[src/rtl/parking_pkg.sv]
// Shared types and constants for the parking gate controller.
package parking_pkg;
   localparam int NUM_SLOTS = 3;
   localparam int TIME_W    = 10;

   localparam logic [NUM_SLOTS-1:0] SLOT1 = 3'b001;
   localparam logic [NUM_SLOTS-1:0] SLOT2 = 3'b010;
   localparam logic [NUM_SLOTS-1:0] SLOT3 = 3'b100;

   typedef enum logic [1:0] {
      ST_IDLE   = 2'd0,
      ST_OPEN   = 2'd1,
      ST_REJECT = 2'd2
   } gate_state_e;

   function automatic logic is_onehot(input logic [NUM_SLOTS-1:0] v);
      return (v == SLOT1) || (v == SLOT2) || (v == SLOT3);
   endfunction
endpackage

[src/rtl/sync_edge.sv]
// Two-flop synchronizer for a raw push-button followed by a rising-edge detector.
module sync_edge (
   input  logic clk,
   input  logic reset,
   input  logic d_i,
   output logic rise_o
);
   logic meta_q;
   logic sync_q;
   logic prev_q;

   always_ff @(posedge clk or posedge reset) begin
      if (reset) begin
         meta_q <= 1'b0;
         sync_q <= 1'b0;
         prev_q <= 1'b0;
      end else begin
         meta_q <= d_i;
         sync_q <= meta_q;
         prev_q <= sync_q;
      end
   end

   assign rise_o = sync_q & ~prev_q;
endmodule

[src/rtl/parking_gate_ctrl.sv]
// Three-slot parking barrier: validates entry/exit requests, tracks occupancy,
// holds the gate or error indicator for a fixed time and runs the billing time base.
//
// state     | meaning
// ST_IDLE   | waiting for a synchronized button edge
// ST_OPEN   | accepted event, gate_open held for GATE_CYCLES
// ST_REJECT | rejected request, err held for GATE_CYCLES
module parking_gate_ctrl
   import parking_pkg::*;
#(
   parameter int GATE_CYCLES = 50,
   parameter int TICK_DIV    = 1000
) (
   input  logic                 clk,
   input  logic                 reset,
   input  logic                 enter_btn,
   input  logic                 exit_btn,
   input  logic [NUM_SLOTS-1:0] slot_sw,
   output logic                 car_enter,
   output logic                 car_exit,
   output logic [NUM_SLOTS-1:0] car_sel,
   output logic [TIME_W-1:0]    timer_count,
   output logic [NUM_SLOTS-1:0] occupied,
   output logic [1:0]           free_cnt,
   output logic                 full,
   output logic                 gate_open,
   output logic                 err
);
   localparam logic [9:0]  HOLD_LOAD = 10'(GATE_CYCLES - 1);
   localparam logic [15:0] PRE_LAST  = 16'(TICK_DIV - 1);

   logic enter_rise;
   logic exit_rise;
   logic [NUM_SLOTS-1:0] slot_meta_q;
   logic [NUM_SLOTS-1:0] slot_sync_q;

   gate_state_e          state_q;
   logic [9:0]           hold_q;
   logic                 car_enter_q;
   logic                 car_exit_q;
   logic [NUM_SLOTS-1:0] car_sel_q;
   logic [NUM_SLOTS-1:0] occupied_q;
   logic                 gate_open_q;
   logic                 err_q;
   logic [15:0]          presc_q;
   logic [TIME_W-1:0]    timer_q;

   logic slot_ok;
   logic slot_taken;

   sync_edge u_enter_sync (
      .clk    (clk),
      .reset  (reset),
      .d_i    (enter_btn),
      .rise_o (enter_rise)
   );

   sync_edge u_exit_sync (
      .clk    (clk),
      .reset  (reset),
      .d_i    (exit_btn),
      .rise_o (exit_rise)
   );

   always_ff @(posedge clk or posedge reset) begin
      if (reset) begin
         slot_meta_q <= '0;
         slot_sync_q <= '0;
      end else begin
         slot_meta_q <= slot_sw;
         slot_sync_q <= slot_meta_q;
      end
   end

   assign slot_ok    = is_onehot(slot_sync_q);
   assign slot_taken = |(occupied_q & slot_sync_q);

   // Enter is checked first so a simultaneous exit edge is simply lost.
   always_ff @(posedge clk or posedge reset) begin
      if (reset) begin
         state_q     <= ST_IDLE;
         hold_q      <= '0;
         car_enter_q <= 1'b0;
         car_exit_q  <= 1'b0;
         car_sel_q   <= '0;
         occupied_q  <= '0;
         gate_open_q <= 1'b0;
         err_q       <= 1'b0;
      end else begin
         car_enter_q <= 1'b0;
         car_exit_q  <= 1'b0;
         case (state_q)
            ST_IDLE: begin
               hold_q <= HOLD_LOAD;
               if (enter_rise) begin
                  if (slot_ok && !slot_taken) begin
                     car_enter_q <= 1'b1;
                     car_sel_q   <= slot_sync_q;
                     occupied_q  <= occupied_q | slot_sync_q;
                     gate_open_q <= 1'b1;
                     state_q     <= ST_OPEN;
                  end else begin
                     err_q   <= 1'b1;
                     state_q <= ST_REJECT;
                  end
               end else if (exit_rise) begin
                  if (slot_ok && slot_taken) begin
                     car_exit_q  <= 1'b1;
                     car_sel_q   <= slot_sync_q;
                     occupied_q  <= occupied_q & ~slot_sync_q;
                     gate_open_q <= 1'b1;
                     state_q     <= ST_OPEN;
                  end else begin
                     err_q   <= 1'b1;
                     state_q <= ST_REJECT;
                  end
               end
            end
            ST_OPEN, ST_REJECT: begin
               if (hold_q == '0) begin
                  gate_open_q <= 1'b0;
                  err_q       <= 1'b0;
                  state_q     <= ST_IDLE;
               end else begin
                  hold_q <= hold_q - 10'd1;
               end
            end
            default: state_q <= ST_IDLE;
         endcase
      end
   end

   always_ff @(posedge clk or posedge reset) begin
      if (reset) begin
         presc_q <= '0;
         timer_q <= '0;
      end else if (presc_q == PRE_LAST) begin
         presc_q <= '0;
         timer_q <= timer_q + 1'b1;
      end else begin
         presc_q <= presc_q + 16'd1;
      end
   end

   assign car_enter   = car_enter_q;
   assign car_exit    = car_exit_q;
   assign car_sel     = car_sel_q;
   assign occupied    = occupied_q;
   assign gate_open   = gate_open_q;
   assign err         = err_q;
   assign timer_count = timer_q;
   assign free_cnt    = 2'(NUM_SLOTS - $countones(occupied_q));
   assign full        = (occupied_q == 3'b111);
endmodule

[config.mk]
export PLATFORM = asap7
export DESIGN_NAME = parking_gate_ctrl
export DESIGN_NICKNAME = d
export VERILOG_FILES = /design/src/rtl/parking_pkg.sv /design/src/rtl/sync_edge.sv /design/src/rtl/parking_gate_ctrl.sv
export SDC_FILE = /design/constraint.sdc
export NUM_CORES = 1
export LEC_CHECK = 0
export ABC_AREA = 1
export ABC_CLOCK_PERIOD_IN_PS = 210
export BUFFER_PORTS_ARGS = -buffer_cell BUFx4_ASAP7_75t_R
export CORE_UTILIZATION = 40
export CORNER = BC
export CTS_BUF_LIST = BUFx4_ASAP7_75t_R
export DETAILED_ROUTE_END_ITERATION = 8
export PLACE_DENSITY = 0.64
export SETUP_SLACK_MARGIN = 2.0
export SLEW_MARGIN = 10
export SYNTH_ARGS = -nofsm -noshare
export SYNTH_HDL_FRONTEND = slang
export SYNTH_SLANG_ARGS = --single-unit
[constraint.sdc]
# times in ps, capacitances in fF
create_clock -name clk -period 210 [get_ports clk]
set_input_delay 10.5 -clock clk [delete_from_list [all_inputs] [get_ports clk]]
set_output_delay 10.5 -clock clk [all_outputs]
set_load 5 [all_outputs]
==> flow_metrics.py, run 1 <==
metrics = {
    "synthesis": {
        "synth_area_um2": 48.2,
        "synth_area_per_cell_um2": 0.151,
        "ys_ff_latch": 60,
        "synthCells": 320,
        "synth_cell_types": 36,
        "ys_warn_count": 1,
        "ys_seq_area_share_pct": 47.1,
    },
    "worst_setup_path": {
        "worst-path-max-fanout": 10,
        "crit_path_start_kind": "flop",
        "crit_arrival_ps": 231,
        "r2r-end": "occupied[1]$_DFFE_PP0P_",
        "r2r_cells": 7,
        "startpoint": "slot_sync_q[0]$_DFF_PP0_",
        "r2r_slack_ps": 10,
        "worstReg2RegStart": "slot_sync_q[0]$_DFF_PP0_",
        "end_kind": "flop",
        "path_class": "flop to flop",
        "worst_ep_required_time_ps": 241,
    },
    "clock_network": {
        "clk_latency_ps": 45,
        "cts_tree": "done",
        "path_clk_slew_ps": 15,
        "cts.sinks": 60,
        "cts_made_buffers": 9,
        "clockBufferDepth": 2,
        "htreeDepth": 3,
        "cts_root_buffer": "BUFx4",
    },
    "floorplanning": {
        "die_y_um": 13.0,
        "start_util_pct": 41.0,
        "dieArea_um2": 169,
        "ios": 30,
        "fp.dieW_um": 13.0,
        "rows": 40,
        "core_area_um2": 118,
    },
    "final_layout": {
        "drive_gt1_share_pct": 28.1,
        "n_fill_cell": 580,
        "n_antenna_cell": 0,
        "fin_nets": 447,
        "final_cell_mix": "DFFASRHQNx1 (60), TIEHIx1 (60), INVx1 (55)",
        "syn2layout_area_growth_pct": 22.0,
    },
    "worst_hold_path": {
        "hold_path_depth": 4,
        "min-delay-start": "slot_sw[2]",
        "worst_hold_path.endpoint": "slot_meta_q[2]$_DFF_PP0_",
        "hold_path.class": "input port to flop",
    },
    "sta": {
        "rsz0062_at_grt": "no",
        "layout_min_cycle_time_ps": 200,
        "setup_viol": 0,
        "setup-tns-final_ps": 0,
        "finalCritPeriodShare_pct": 95.3,
        "finalMaxSlewViolations": 0,
        "worst_slew_pin_slew_ps": 139,
        "fmax_ghz": 5.00,
        "hold_violations": 0,
        "skew_ps": 2.65,
        "slew_headroom_pct": 56.5,
    },
    "run_status": {
        "status": "finished clean",
    },
    "global_route": {
        "grt_max_degree": 61,
        "grt_overflow": 0,
        "first_global_vias": 2857,
        "grt_pass1_wl_um": 1250,
        "grt_use_total_pct": 5.68,
    },
    "route": {
        "drc": 0,
        "drtIter0Drc": 39,
        "viasPerCell": 5.58,
        "avgRoutedWirePerCell_um": 1.38,
        "num_vias": 2912,
        "drtPass1Iterations": 2,
        "routed_wl_um": 722,
        "ant_nets": 0,
    },
    "place": {
        "place.detailed.hpwl_um": 531,
        "place.gp.congestion": 0.491,
        "portBuffers": 29,
    },
    "pwr": {
        "power.total_mw": 1.24,
        "p_leak_nw": 28.6,
        "p_per_area_nw_per_um2": 21100,
        "peakVddDrop_mv": 11.2,
    },
    "job": {
        "max_cap_viol_count": 0,
    },
}
==> repair_timing <==
action                     CTS  global route
hold buffers                15             0
setup endpoints to repair    0             3
hold endpoints to repair     5             0
setup buffers                0             1
gates resized for setup      0             1
==> power breakdown <==
group	internal, mW	switching, mW
combinational	0.210	0.336
sequential	0.381	0.0402
clock	0.120	0.153
total	0.711	0.529
==> critical path, cell delays in order, from the launching register on <==
cell	delay, ps
DFFASRHQNx1	62
OAI21x1	23
NOR2x2	13
NOR2x2	10
AOI21x1	19
NAND3x2	33
OAI21x1	12
NAND2x1	11
==> flip-flops by register name, summed over array words and instances, names as in the netlist <==
signal and count:
timer_count 10, state_q 2, u_exit_sync.meta_q 1, u_exit_sync.prev_q 1, gate_open 1, slot_sync_q 3
car_exit 1, u_enter_sync.meta_q 1, hold_q 10, car_sel 3, occupied 3, u_enter_sync.sync_q 1
err 1, presc_q 16, slot_meta_q 3, u_exit_sync.sync_q 1, u_enter_sync.prev_q 1, car_enter 1
==> worst max path at each step <==
stage,endpoint,cells after the start,slack (ps)
CTS,occupied[1]$_DFFE_PP0P_,7,7
floorplan,state_q[0]$_DFFE_PP0P_,6,19
global placement,occupied[0]$_DFFE_PP0P_,6,15
finish,occupied[1]$_DFFE_PP0P_,7,10
global route,occupied[1]$_DFFE_PP0P_,7,3
detailed placement,occupied[0]$_DFFE_PP0P_,7,11
==> synthesized netlist by cell type, drive strengths merged <==
| cell type | n | area [um^2] |
|---|---|---|
| OR4 | 7 | 0.714 |
| BUF | 7 | 0.744 |
| TIEHI | 1 | 0.0437 |
| AND5 | 1 | 0.117 |
| DFFASRHQN | 60 | 22.7 |
| XNOR2 | 3 | 0.481 |
| AO22 | 1 | 0.146 |
| INV | 59 | 2.62 |
| AND2 | 11 | 1.08 |
| NAND3 | 5 | 0.933 |
| FA | 1 | 0.204 |
| OR5 | 2 | 0.233 |
| AOI22 | 2 | 0.292 |
| OR3 | 3 | 0.262 |
| AND4 | 7 | 0.714 |
| OAI22 | 1 | 0.146 |
| AO21 | 12 | 1.05 |
| AOI21 | 7 | 0.816 |
| OAI21 | 21 | 2.45 |
| XOR2 | 20 | 3.21 |
| OR2 | 1 | 0.0875 |
| OA211 | 1 | 0.117 |
| NOR2 | 38 | 3.62 |
| NOR3 | 6 | 1.22 |
| AND3 | 8 | 0.816 |
| NAND2 | 34 | 3.21 |
| AOI211 | 1 | 0.175 |
==> metrics by stage <==
stage	cells	setup slack [ps]	instance area [um^2]	util, %	hold WS (ps)
floorplan	379	19.1	50.8	-	0.528
global placement	492	15.4	56.3	47.8	16.8
detailed placement	492	10.7	56.3	47.8	16.8
CTS	521	7.26	58.7	49.8	3.61
global route	522	2.92	58.9	50.0	2.90
finish	522	9.96	58.9	50.0	5.43
==> logic make-up (layout without fill, tap and decap cells) <==
logic type | count (synthesis) | after routing | share of synthesized area [%]
xor gates and xnor gates | 23 | 23 | 7.65
and+or+nand+nor | 123 | 123 | 27.0
other | 1 | 60 | 0.0907
buffers and inverters | 66 | 129 | 6.98
adders and majority gates | 1 | 1 | 0.423
AOI/OAI and AO/OA | 46 | 46 | 10.8
DFF | 60 | 60 | 47.1
==> routing by layer <==
| metal | GRT usage [%] | vias up | routed length, um |
|---|---|---|---|
| M7 | 0 | - | 0 |
| M6 | 0 | 0 | 0 |
| M1 | - | 1178 | - |
| M5 | 1.88 | 0 | 20 |
| M3 | 11.2 | 91 | 366 |
| M4 | 1.99 | 22 | 47 |
| M2 | 12.9 | 1621 | 288 |
==> cell type report <==
| type | instances | area [um^2] | area share [%] |
|---|---|---|---|
| inverter | 59 | 2.64 | 4.48 |
| clock buffer | 10 | 1.02 | 1.73 |
| multi-input combinational | 193 | 22.1 | 37.5 |
| sequential | 60 | 22.7 | 38.6 |
| timing repair buffer | 56 | 5.16 | 8.77 |
| tie | 60 | 2.62 | 4.46 |
| clock inverter | 4 | 0.248 | 0.421 |
| tap | 80 | 2.33 | 3.96 |
(Power assumes the default switching activity.)
==> run 2, diff against run 1 <==
--- a/config.mk
+++ b/config.mk
@@ -12,6 +12,7 @@
 export CORNER = BC
 export CTS_BUF_LIST = BUFx4_ASAP7_75t_R
 export DETAILED_ROUTE_END_ITERATION = 8
+export HOLD_SLACK_MARGIN = 15.0
 export PLACE_DENSITY = 0.64
 export SETUP_SLACK_MARGIN = 2.0
 export SLEW_MARGIN = 10
==> run 2 against run 1 <==
Against the previous run: sequential power hardly changed; sequential share of layout area fell by 0.33 points; die area stayed put; combinational power barely moved; wire length rose by 2.6%; cell count grew 1.3%; global-route usage grew 0.097 points; first-iteration DRC count grew 7.7%; critical path depth stayed put; sequential cell count unchanged; non-clock buffer count is 7 higher; register-to-register slack hardly changed; critical path type unchanged; critical endpoint unchanged.
==> flow_metrics.py, run 2 (synthesis gave the netlist of run 1 again) <==
metrics = {
    "run_status": {
        "status": "finished clean",
    },
    "job": {
        "max_cap_viol_count": 0,
    },
    "floorplanning": {
        "ios": 30,
        "start_util_pct": 41.0,
        "die_y_um": 13.0,
        "rows": 40,
        "core_area_um2": 118,
        "dieArea_um2": 169,
        "fp.dieW_um": 13.0,
    },
    "route": {
        "drtIter0Drc": 42,
        "drc": 0,
        "drtPass1Iterations": 3,
        "ant_nets": 0,
        "avgRoutedWirePerCell_um": 1.40,
        "viasPerCell": 5.58,
        "routed_wl_um": 741,
        "wl_m3_um": 379,
        "num_vias": 2951,
        "wl_m2_um": 298,
        "top_layer_used": "M5",
        "wl_m4_um": 44,
    },
    "sta": {
        "rsz0062_at_grt": "no",
        "setup-tns-final_ps": 0,
        "hold_violations": 0,
        "skew_ps": 2.58,
        "fmax_ghz": 4.99,
        "finalCritPeriodShare_pct": 95.5,
        "slew_headroom_pct": 56.0,
        "layout_min_cycle_time_ps": 200,
        "worst_slew_pin_slew_ps": 141,
        "finalMaxSlewViolations": 0,
        "setup_viol": 0,
    },
    "clock_network": {
        "cts.sinks": 60,
        "clk_latency_ps": 45,
        "cts_root_buffer": "BUFx4",
        "cts_tree": "done",
        "htreeDepth": 3,
        "clockBufferDepth": 2,
        "path_clk_slew_ps": 15,
        "cts_made_buffers": 9,
    },
    "worst_setup_path": {
        "r2r_cells": 7,
        "worst-path-max-fanout": 10,
        "crit_slowest_cell": "DFFASRHQNx1",
        "crit_arrival_ps": 231,
        "cp.depth": 7,
        "worst_ep_required_time_ps": 241,
        "cp_top_family": "simple AND/OR/NAND/NOR gates",
        "crit_chain": "OAI21x1, NOR2x2, NOR2x2, AOI21x1, NAND3x2, OAI21x1, NAND2x1",
        "crit_buf_inv": 0,
        "end_kind": "flop",
        "r2r_slack_ps": 10,
        "path_class": "flop to flop",
        "crit_path_start_kind": "flop",
        "cpPeakStageDelay_ps": 62,
    },
    "place": {
        "place.detailed.hpwl_um": 531,
        "place.gp.congestion": 0.491,
        "portBuffers": 29,
    },
    "global_route": {
        "first_global_vias": 2877,
        "grt_max_degree": 61,
        "grt_use_total_pct": 5.77,
        "grt_pass1_wl_um": 1270,
        "grt_overflow": 0,
    },
    "pwr": {
        "power_switching_share_pct": 42.6,
        "p_clk_share_pct": 22.0,
        "p_sw_mw": 0.530,
        "p_int_mw": 0.713,
        "peakVddDrop_mv": 11.2,
        "seq_power_share_pct": 33.9,
        "p_leak_nw": 28.9,
        "p_per_area_nw_per_um2": 20900,
        "pwr-share-comb_pct": 44.1,
    },
    "final_layout": {
        "drive_gt1_share_pct": 29.2,
        "syn2layout_area_growth_pct": 23.1,
        "top_register": "presc_q",
        "largest_register_ffs": 16,
        "n_antenna_cell": 0,
        "n_fill_cell": 578,
        "final_cell_mix": "DFFASRHQNx1 (60), TIEHIx1 (60), INVx1 (55)",
        "post-route-util_pct": 50.4,
        "fin_nets": 454,
    },
    "worst_hold_path": {
        "hold_path_depth": 5,
        "hold_path.class": "input port to flop",
    },
}
==> run 2: cell types whose count changed in the layout (fill, tap and decap cells not counted) <==
| cell | delta |
|---|---|
| BUFx2 | +7 |
==> run 2: layout make-up <==
cell class | instances | area (um^2) | area share, %
Clock inverter | 4 | 0.248 | 0.417
Sequential cell | 60 | 22.7 | 38.3
Tap cell | 80 | 2.33 | 3.93
Inverter | 59 | 2.64 | 4.44
Tie cell | 60 | 2.62 | 4.42
Multi-Input combinational cell | 193 | 22.1 | 37.2
Clock buffer | 10 | 1.02 | 1.72
Timing Repair Buffer | 63 | 5.67 | 9.55
==> run 2: stage by stage <==
stage | setup WS (ps) | cell area, um^2 | power (mW) | instances | hold slack, ps
2_1_floorplan | 19.1 | 50.8 | 0.846 | 379 | 0.528
3_3_place_gp | 15.4 | 56.3 | 0.966 | 492 | 16.8
3_5_place_dp | 10.7 | 56.3 | 0.972 | 492 | 16.8
4_1_cts | 7.26 | 59.1 | 1.25 | 527 | 15.4
5_1_grt | 2.92 | 59.4 | 1.29 | 529 | 15.2
6_report | 9.55 | 59.4 | 1.24 | 529 | 17.0
==> run 2: what timing repair did <==
item | in CTS | in global routing
hold endpoints to repair | 36 | 1
hold buffers | 21 | 1
resized for setup | 0 | 1
setup buffers | 0 | 1
endpoints found under the setup margin | 0 | 3
==> run 2: tightest hold or removal path, stage by stage <==
cell and delay [ps]:
BUFx2 10, BUFx2 12, BUFx2 12, BUFx4 17, BUFx2 13
==> run 2: final timing paths <==
check                                                  start                            to
worst max-delay path                slot_sync_q[0]$_DFF_PP0_       occupied[1]$_DFFE_PP0P_
worst min-delay path                              slot_sw[2]      slot_meta_q[2]$_DFF_PP0_
worst max register to register      slot_sync_q[0]$_DFF_PP0_       occupied[1]$_DFFE_PP0P_
worst min register to register  u_exit_sync.meta_q$_DFF_PP0_  u_exit_sync.sync_q$_DFF_PP0_
max in group asynchronous                              reset         presc_q[13]$_DFF_PP0_
min in group asynchronous                              reset      slot_meta_q[0]$_DFF_PP0_
==> run 2: layer usage <==
| metal | track usage (%) | vias up |
|---|---|---|
| M7 | 0 | - |
| M6 | 0 | 0 |
| M5 | 1.98 | 0 |
| M4 | 2.15 | 23 |
| M3 | 11.4 | 77 |
| M2 | 12.9 | 1659 |
| M1 | - | 1192 |
==> run 2: power by group through the flow <==
stage                     sequential (mW)  combinational [mW]  clock, mW
after detailed placement            0.430               0.542          0
after floorplan                     0.431               0.416          0
final                               0.421               0.548      0.273
after CTS                           0.422               0.551      0.276
after global placement              0.428               0.538          0
after global routing                0.424               0.575      0.290
==> run 3, diff against run 2 <==
--- a/config.mk
+++ b/config.mk
@@ -7,13 +7,14 @@
 export LEC_CHECK = 0
 export ABC_AREA = 1
 export ABC_CLOCK_PERIOD_IN_PS = 210
-export BUFFER_PORTS_ARGS = -buffer_cell BUFx4_ASAP7_75t_R
+export CORE_ASPECT_RATIO = 2
 export CORE_UTILIZATION = 40
 export CORNER = BC
-export CTS_BUF_LIST = BUFx4_ASAP7_75t_R
+export CTS_BUF_LIST = BUFx16f_ASAP7_75t_R
 export DETAILED_ROUTE_END_ITERATION = 8
+export DONT_BUFFER_PORTS = 1
 export HOLD_SLACK_MARGIN = 15.0
-export PLACE_DENSITY = 0.64
+export PLACE_DENSITY = 0.62
 export SETUP_SLACK_MARGIN = 2.0
 export SLEW_MARGIN = 10
 export SYNTH_ARGS = -nofsm -noshare
==> run 3 against run 2 <==
Against the previous run: sequential power hardly changed; worst setup slack gained 2.4 ps; maximum frequency up 1.2%; non-clock buffer count decreased by 16; clock power is 120% higher; critical path depth unchanged; die area is 1.6% higher; cell count up 3.6%; via count fell by 1.6%; combinational power is 5.1% lower; count of clock-buffer cells in the layout decreased by 1.
==> flow_metrics.py, run 3 (synthesis gave the netlist of run 1 again) <==
metrics = {
    "worst_setup_path": {
        "crit_path_start_kind": "flop",
        "cp_top_family": "simple AND/OR/NAND/NOR gates",
        "path_class": "flop to flop",
        "end_kind": "flop",
        "crit_chain": "OAI21x1, NOR2x2, NOR2x2, AOI21x1, NAND3x2, OAI21x1, NAND2x1",
        "cpPeakStageDelay_ps": 60,
        "worst_ep_required_time_ps": 231,
        "crit_arrival_ps": 219,
        "worst-path-max-fanout": 10,
        "crit_slowest_cell": "DFFASRHQNx1",
        "crit_buf_inv": 0,
    },
    "route": {
        "num_vias": 2904,
        "viasPerCell": 5.30,
        "ant_nets": 0,
        "avgRoutedWirePerCell_um": 1.44,
        "routed_wl_um": 789,
        "drtIter0Drc": 19,
        "drc": 0,
        "drtPass1Iterations": 2,
    },
    "floorplanning": {
        "die_y_um": 17.5,
        "dieArea_um2": 171,
        "core_area_um2": 119,
        "ios": 30,
        "rows": 57,
        "fp.dieW_um": 9.77,
        "start_util_pct": 40.6,
    },
    "final_layout": {
        "n_antenna_cell": 0,
        "top_register": "presc_q",
        "drive_gt1_share_pct": 26.0,
        "final_cell_mix": "DFFASRHQNx1 (60), TIEHIx1 (60), INVx1 (58)",
        "design_area_um2": 60.4,
        "largest_register_ffs": 16,
        "fin_nets": 438,
        "n_fill_cell": 654,
        "multiInputGateArea_um2": 22.1,
        "seq_area_um2": 22.7,
        "syn2layout_area_growth_pct": 25.2,
    },
    "clock_network": {
        "path_clk_slew_ps": 8,
        "cts_made_buffers": 9,
        "ctsResizeCount": 0,
        "hold_buffers": 27,
        "cts_root_buffer": "BUFx16f",
        "cts.sinks": 60,
        "htreeDepth": 3,
        "post-cts-setup-buffers": 0,
        "cts_tree": "done",
        "clk_latency_ps": 36,
        "clockBufferDepth": 2,
    },
    "sta": {
        "hold_ws_ps": 20.2,
        "hold_violations": 0,
        "setup-tns-final_ps": 0,
        "worst_slew_pin_slew_ps": 144,
        "layout_min_cycle_time_ps": 198,
        "finalCritPeriodShare_pct": 94.3,
        "layout_setup_ws_ps": 12.0,
        "skew_ps": 2.98,
        "fmax_ghz": 5.05,
        "setup_viol": 0,
        "slew_headroom_pct": 54.9,
        "rsz0062_at_grt": "no",
        "finalMaxSlewViolations": 0,
    },
    "global_route": {
        "first_global_vias": 2924,
        "grt_pass1_wl_um": 1320,
        "grt_use_total_pct": 6.04,
        "grt_overflow": 0,
        "grt_max_degree": 61,
    },
    "place": {
        "place_area_um2": 55.2,
        "portBuffers": 0,
        "place.gp.congestion": 0.529,
        "dp_slack_ps": 13.5,
        "place.detailed.hpwl_um": 604,
    },
    "job": {
        "max_cap_viol_count": 0,
    },
    "pwr": {
        "p_per_area_nw_per_um2": 25400,
        "p_sw_mw": 0.573,
        "p_int_mw": 0.962,
        "p_leak_nw": 29.4,
        "p_clk_share_pct": 38.6,
        "pwr-share-comb_pct": 33.8,
        "peakVddDrop_mv": 6.92,
        "power_switching_share_pct": 37.3,
        "seq_power_share_pct": 27.6,
        "power.total_mw": 1.54,
    },
    "worst_hold_path": {
        "hold_path.class": "input port to asynchronous set/reset pin",
    },
    "run_status": {
        "status": "finished clean",
    },
}
==> run 3: changes by cell type in the layout (fill, tap and decap cells not counted), sizes merged <==
cell	delta
BUF	-17
INV	+2
==> run 3: power groups by stage <==
stage	Combinational (mW)	Sequential, mW	Clock [mW]
finish	0.520	0.423	0.592
global route	0.545	0.427	0.614
CTS	0.524	0.424	0.599
detailed placement	0.512	0.429	0
global placement	0.510	0.428	0
floorplan	0.416	0.431	0
==> run 3: per-stage QoR <==
step,instances,util [%]
CTS,548,50.8
floorplan,379,-
global route,548,50.8
global placement,506,46.5
finish,548,50.8
detailed placement,506,46.5
==> run 3: worst paths after layout <==
check                                         start                          to  slack (ps)  cells after the start
min                                           reset  timer_count[2]$_DFFE_PP0P_          20                      4
min in group clk                         slot_sw[1]    slot_meta_q[1]$_DFF_PP0_          21                      5
max in group asynchronous                     reset      state_q[0]$_DFFE_PP0P_         150                      4
min reg2reg                slot_meta_q[2]$_DFF_PP0_    slot_sync_q[2]$_DFF_PP0_          30                      1
max reg2reg                slot_sync_q[0]$_DFF_PP0_     occupied[2]$_DFFE_PP0P_          12                      7
max                        slot_sync_q[0]$_DFF_PP0_     occupied[2]$_DFFE_PP0P_          12                      7
==> run 3: layout make-up <==
cell class | instances | share of cell area [%]
sequential | 60 | 37.7
multi-input combinational | 193 | 36.6
timing repair buffer | 47 | 6.25
tap | 114 | 5.50
clock buffer | 9 | 4.78
inverter | 59 | 4.35
tie | 60 | 4.35
clock inverter | 6 | 0.531
==> run 3: worst register-to-register path: stages, from the launching register on <==
cell         delay, ps
DFFASRHQNx1         60
OAI21x1             23
NOR2x2              13
NOR2x2              11
AOI21x1             19
NAND3x2             33
OAI21x1             14
NAND2x1             11
==> run 3: layer usage <==
layer  track usage [%]  up-vias  routed length, um
M4                1.40       41                 24
M7                   0        -                  0
M5                2.83        0                 40
M2                10.3     1617                246
M1                   -     1161                  -
M6                   0        0                  0
M3                14.7       85                477
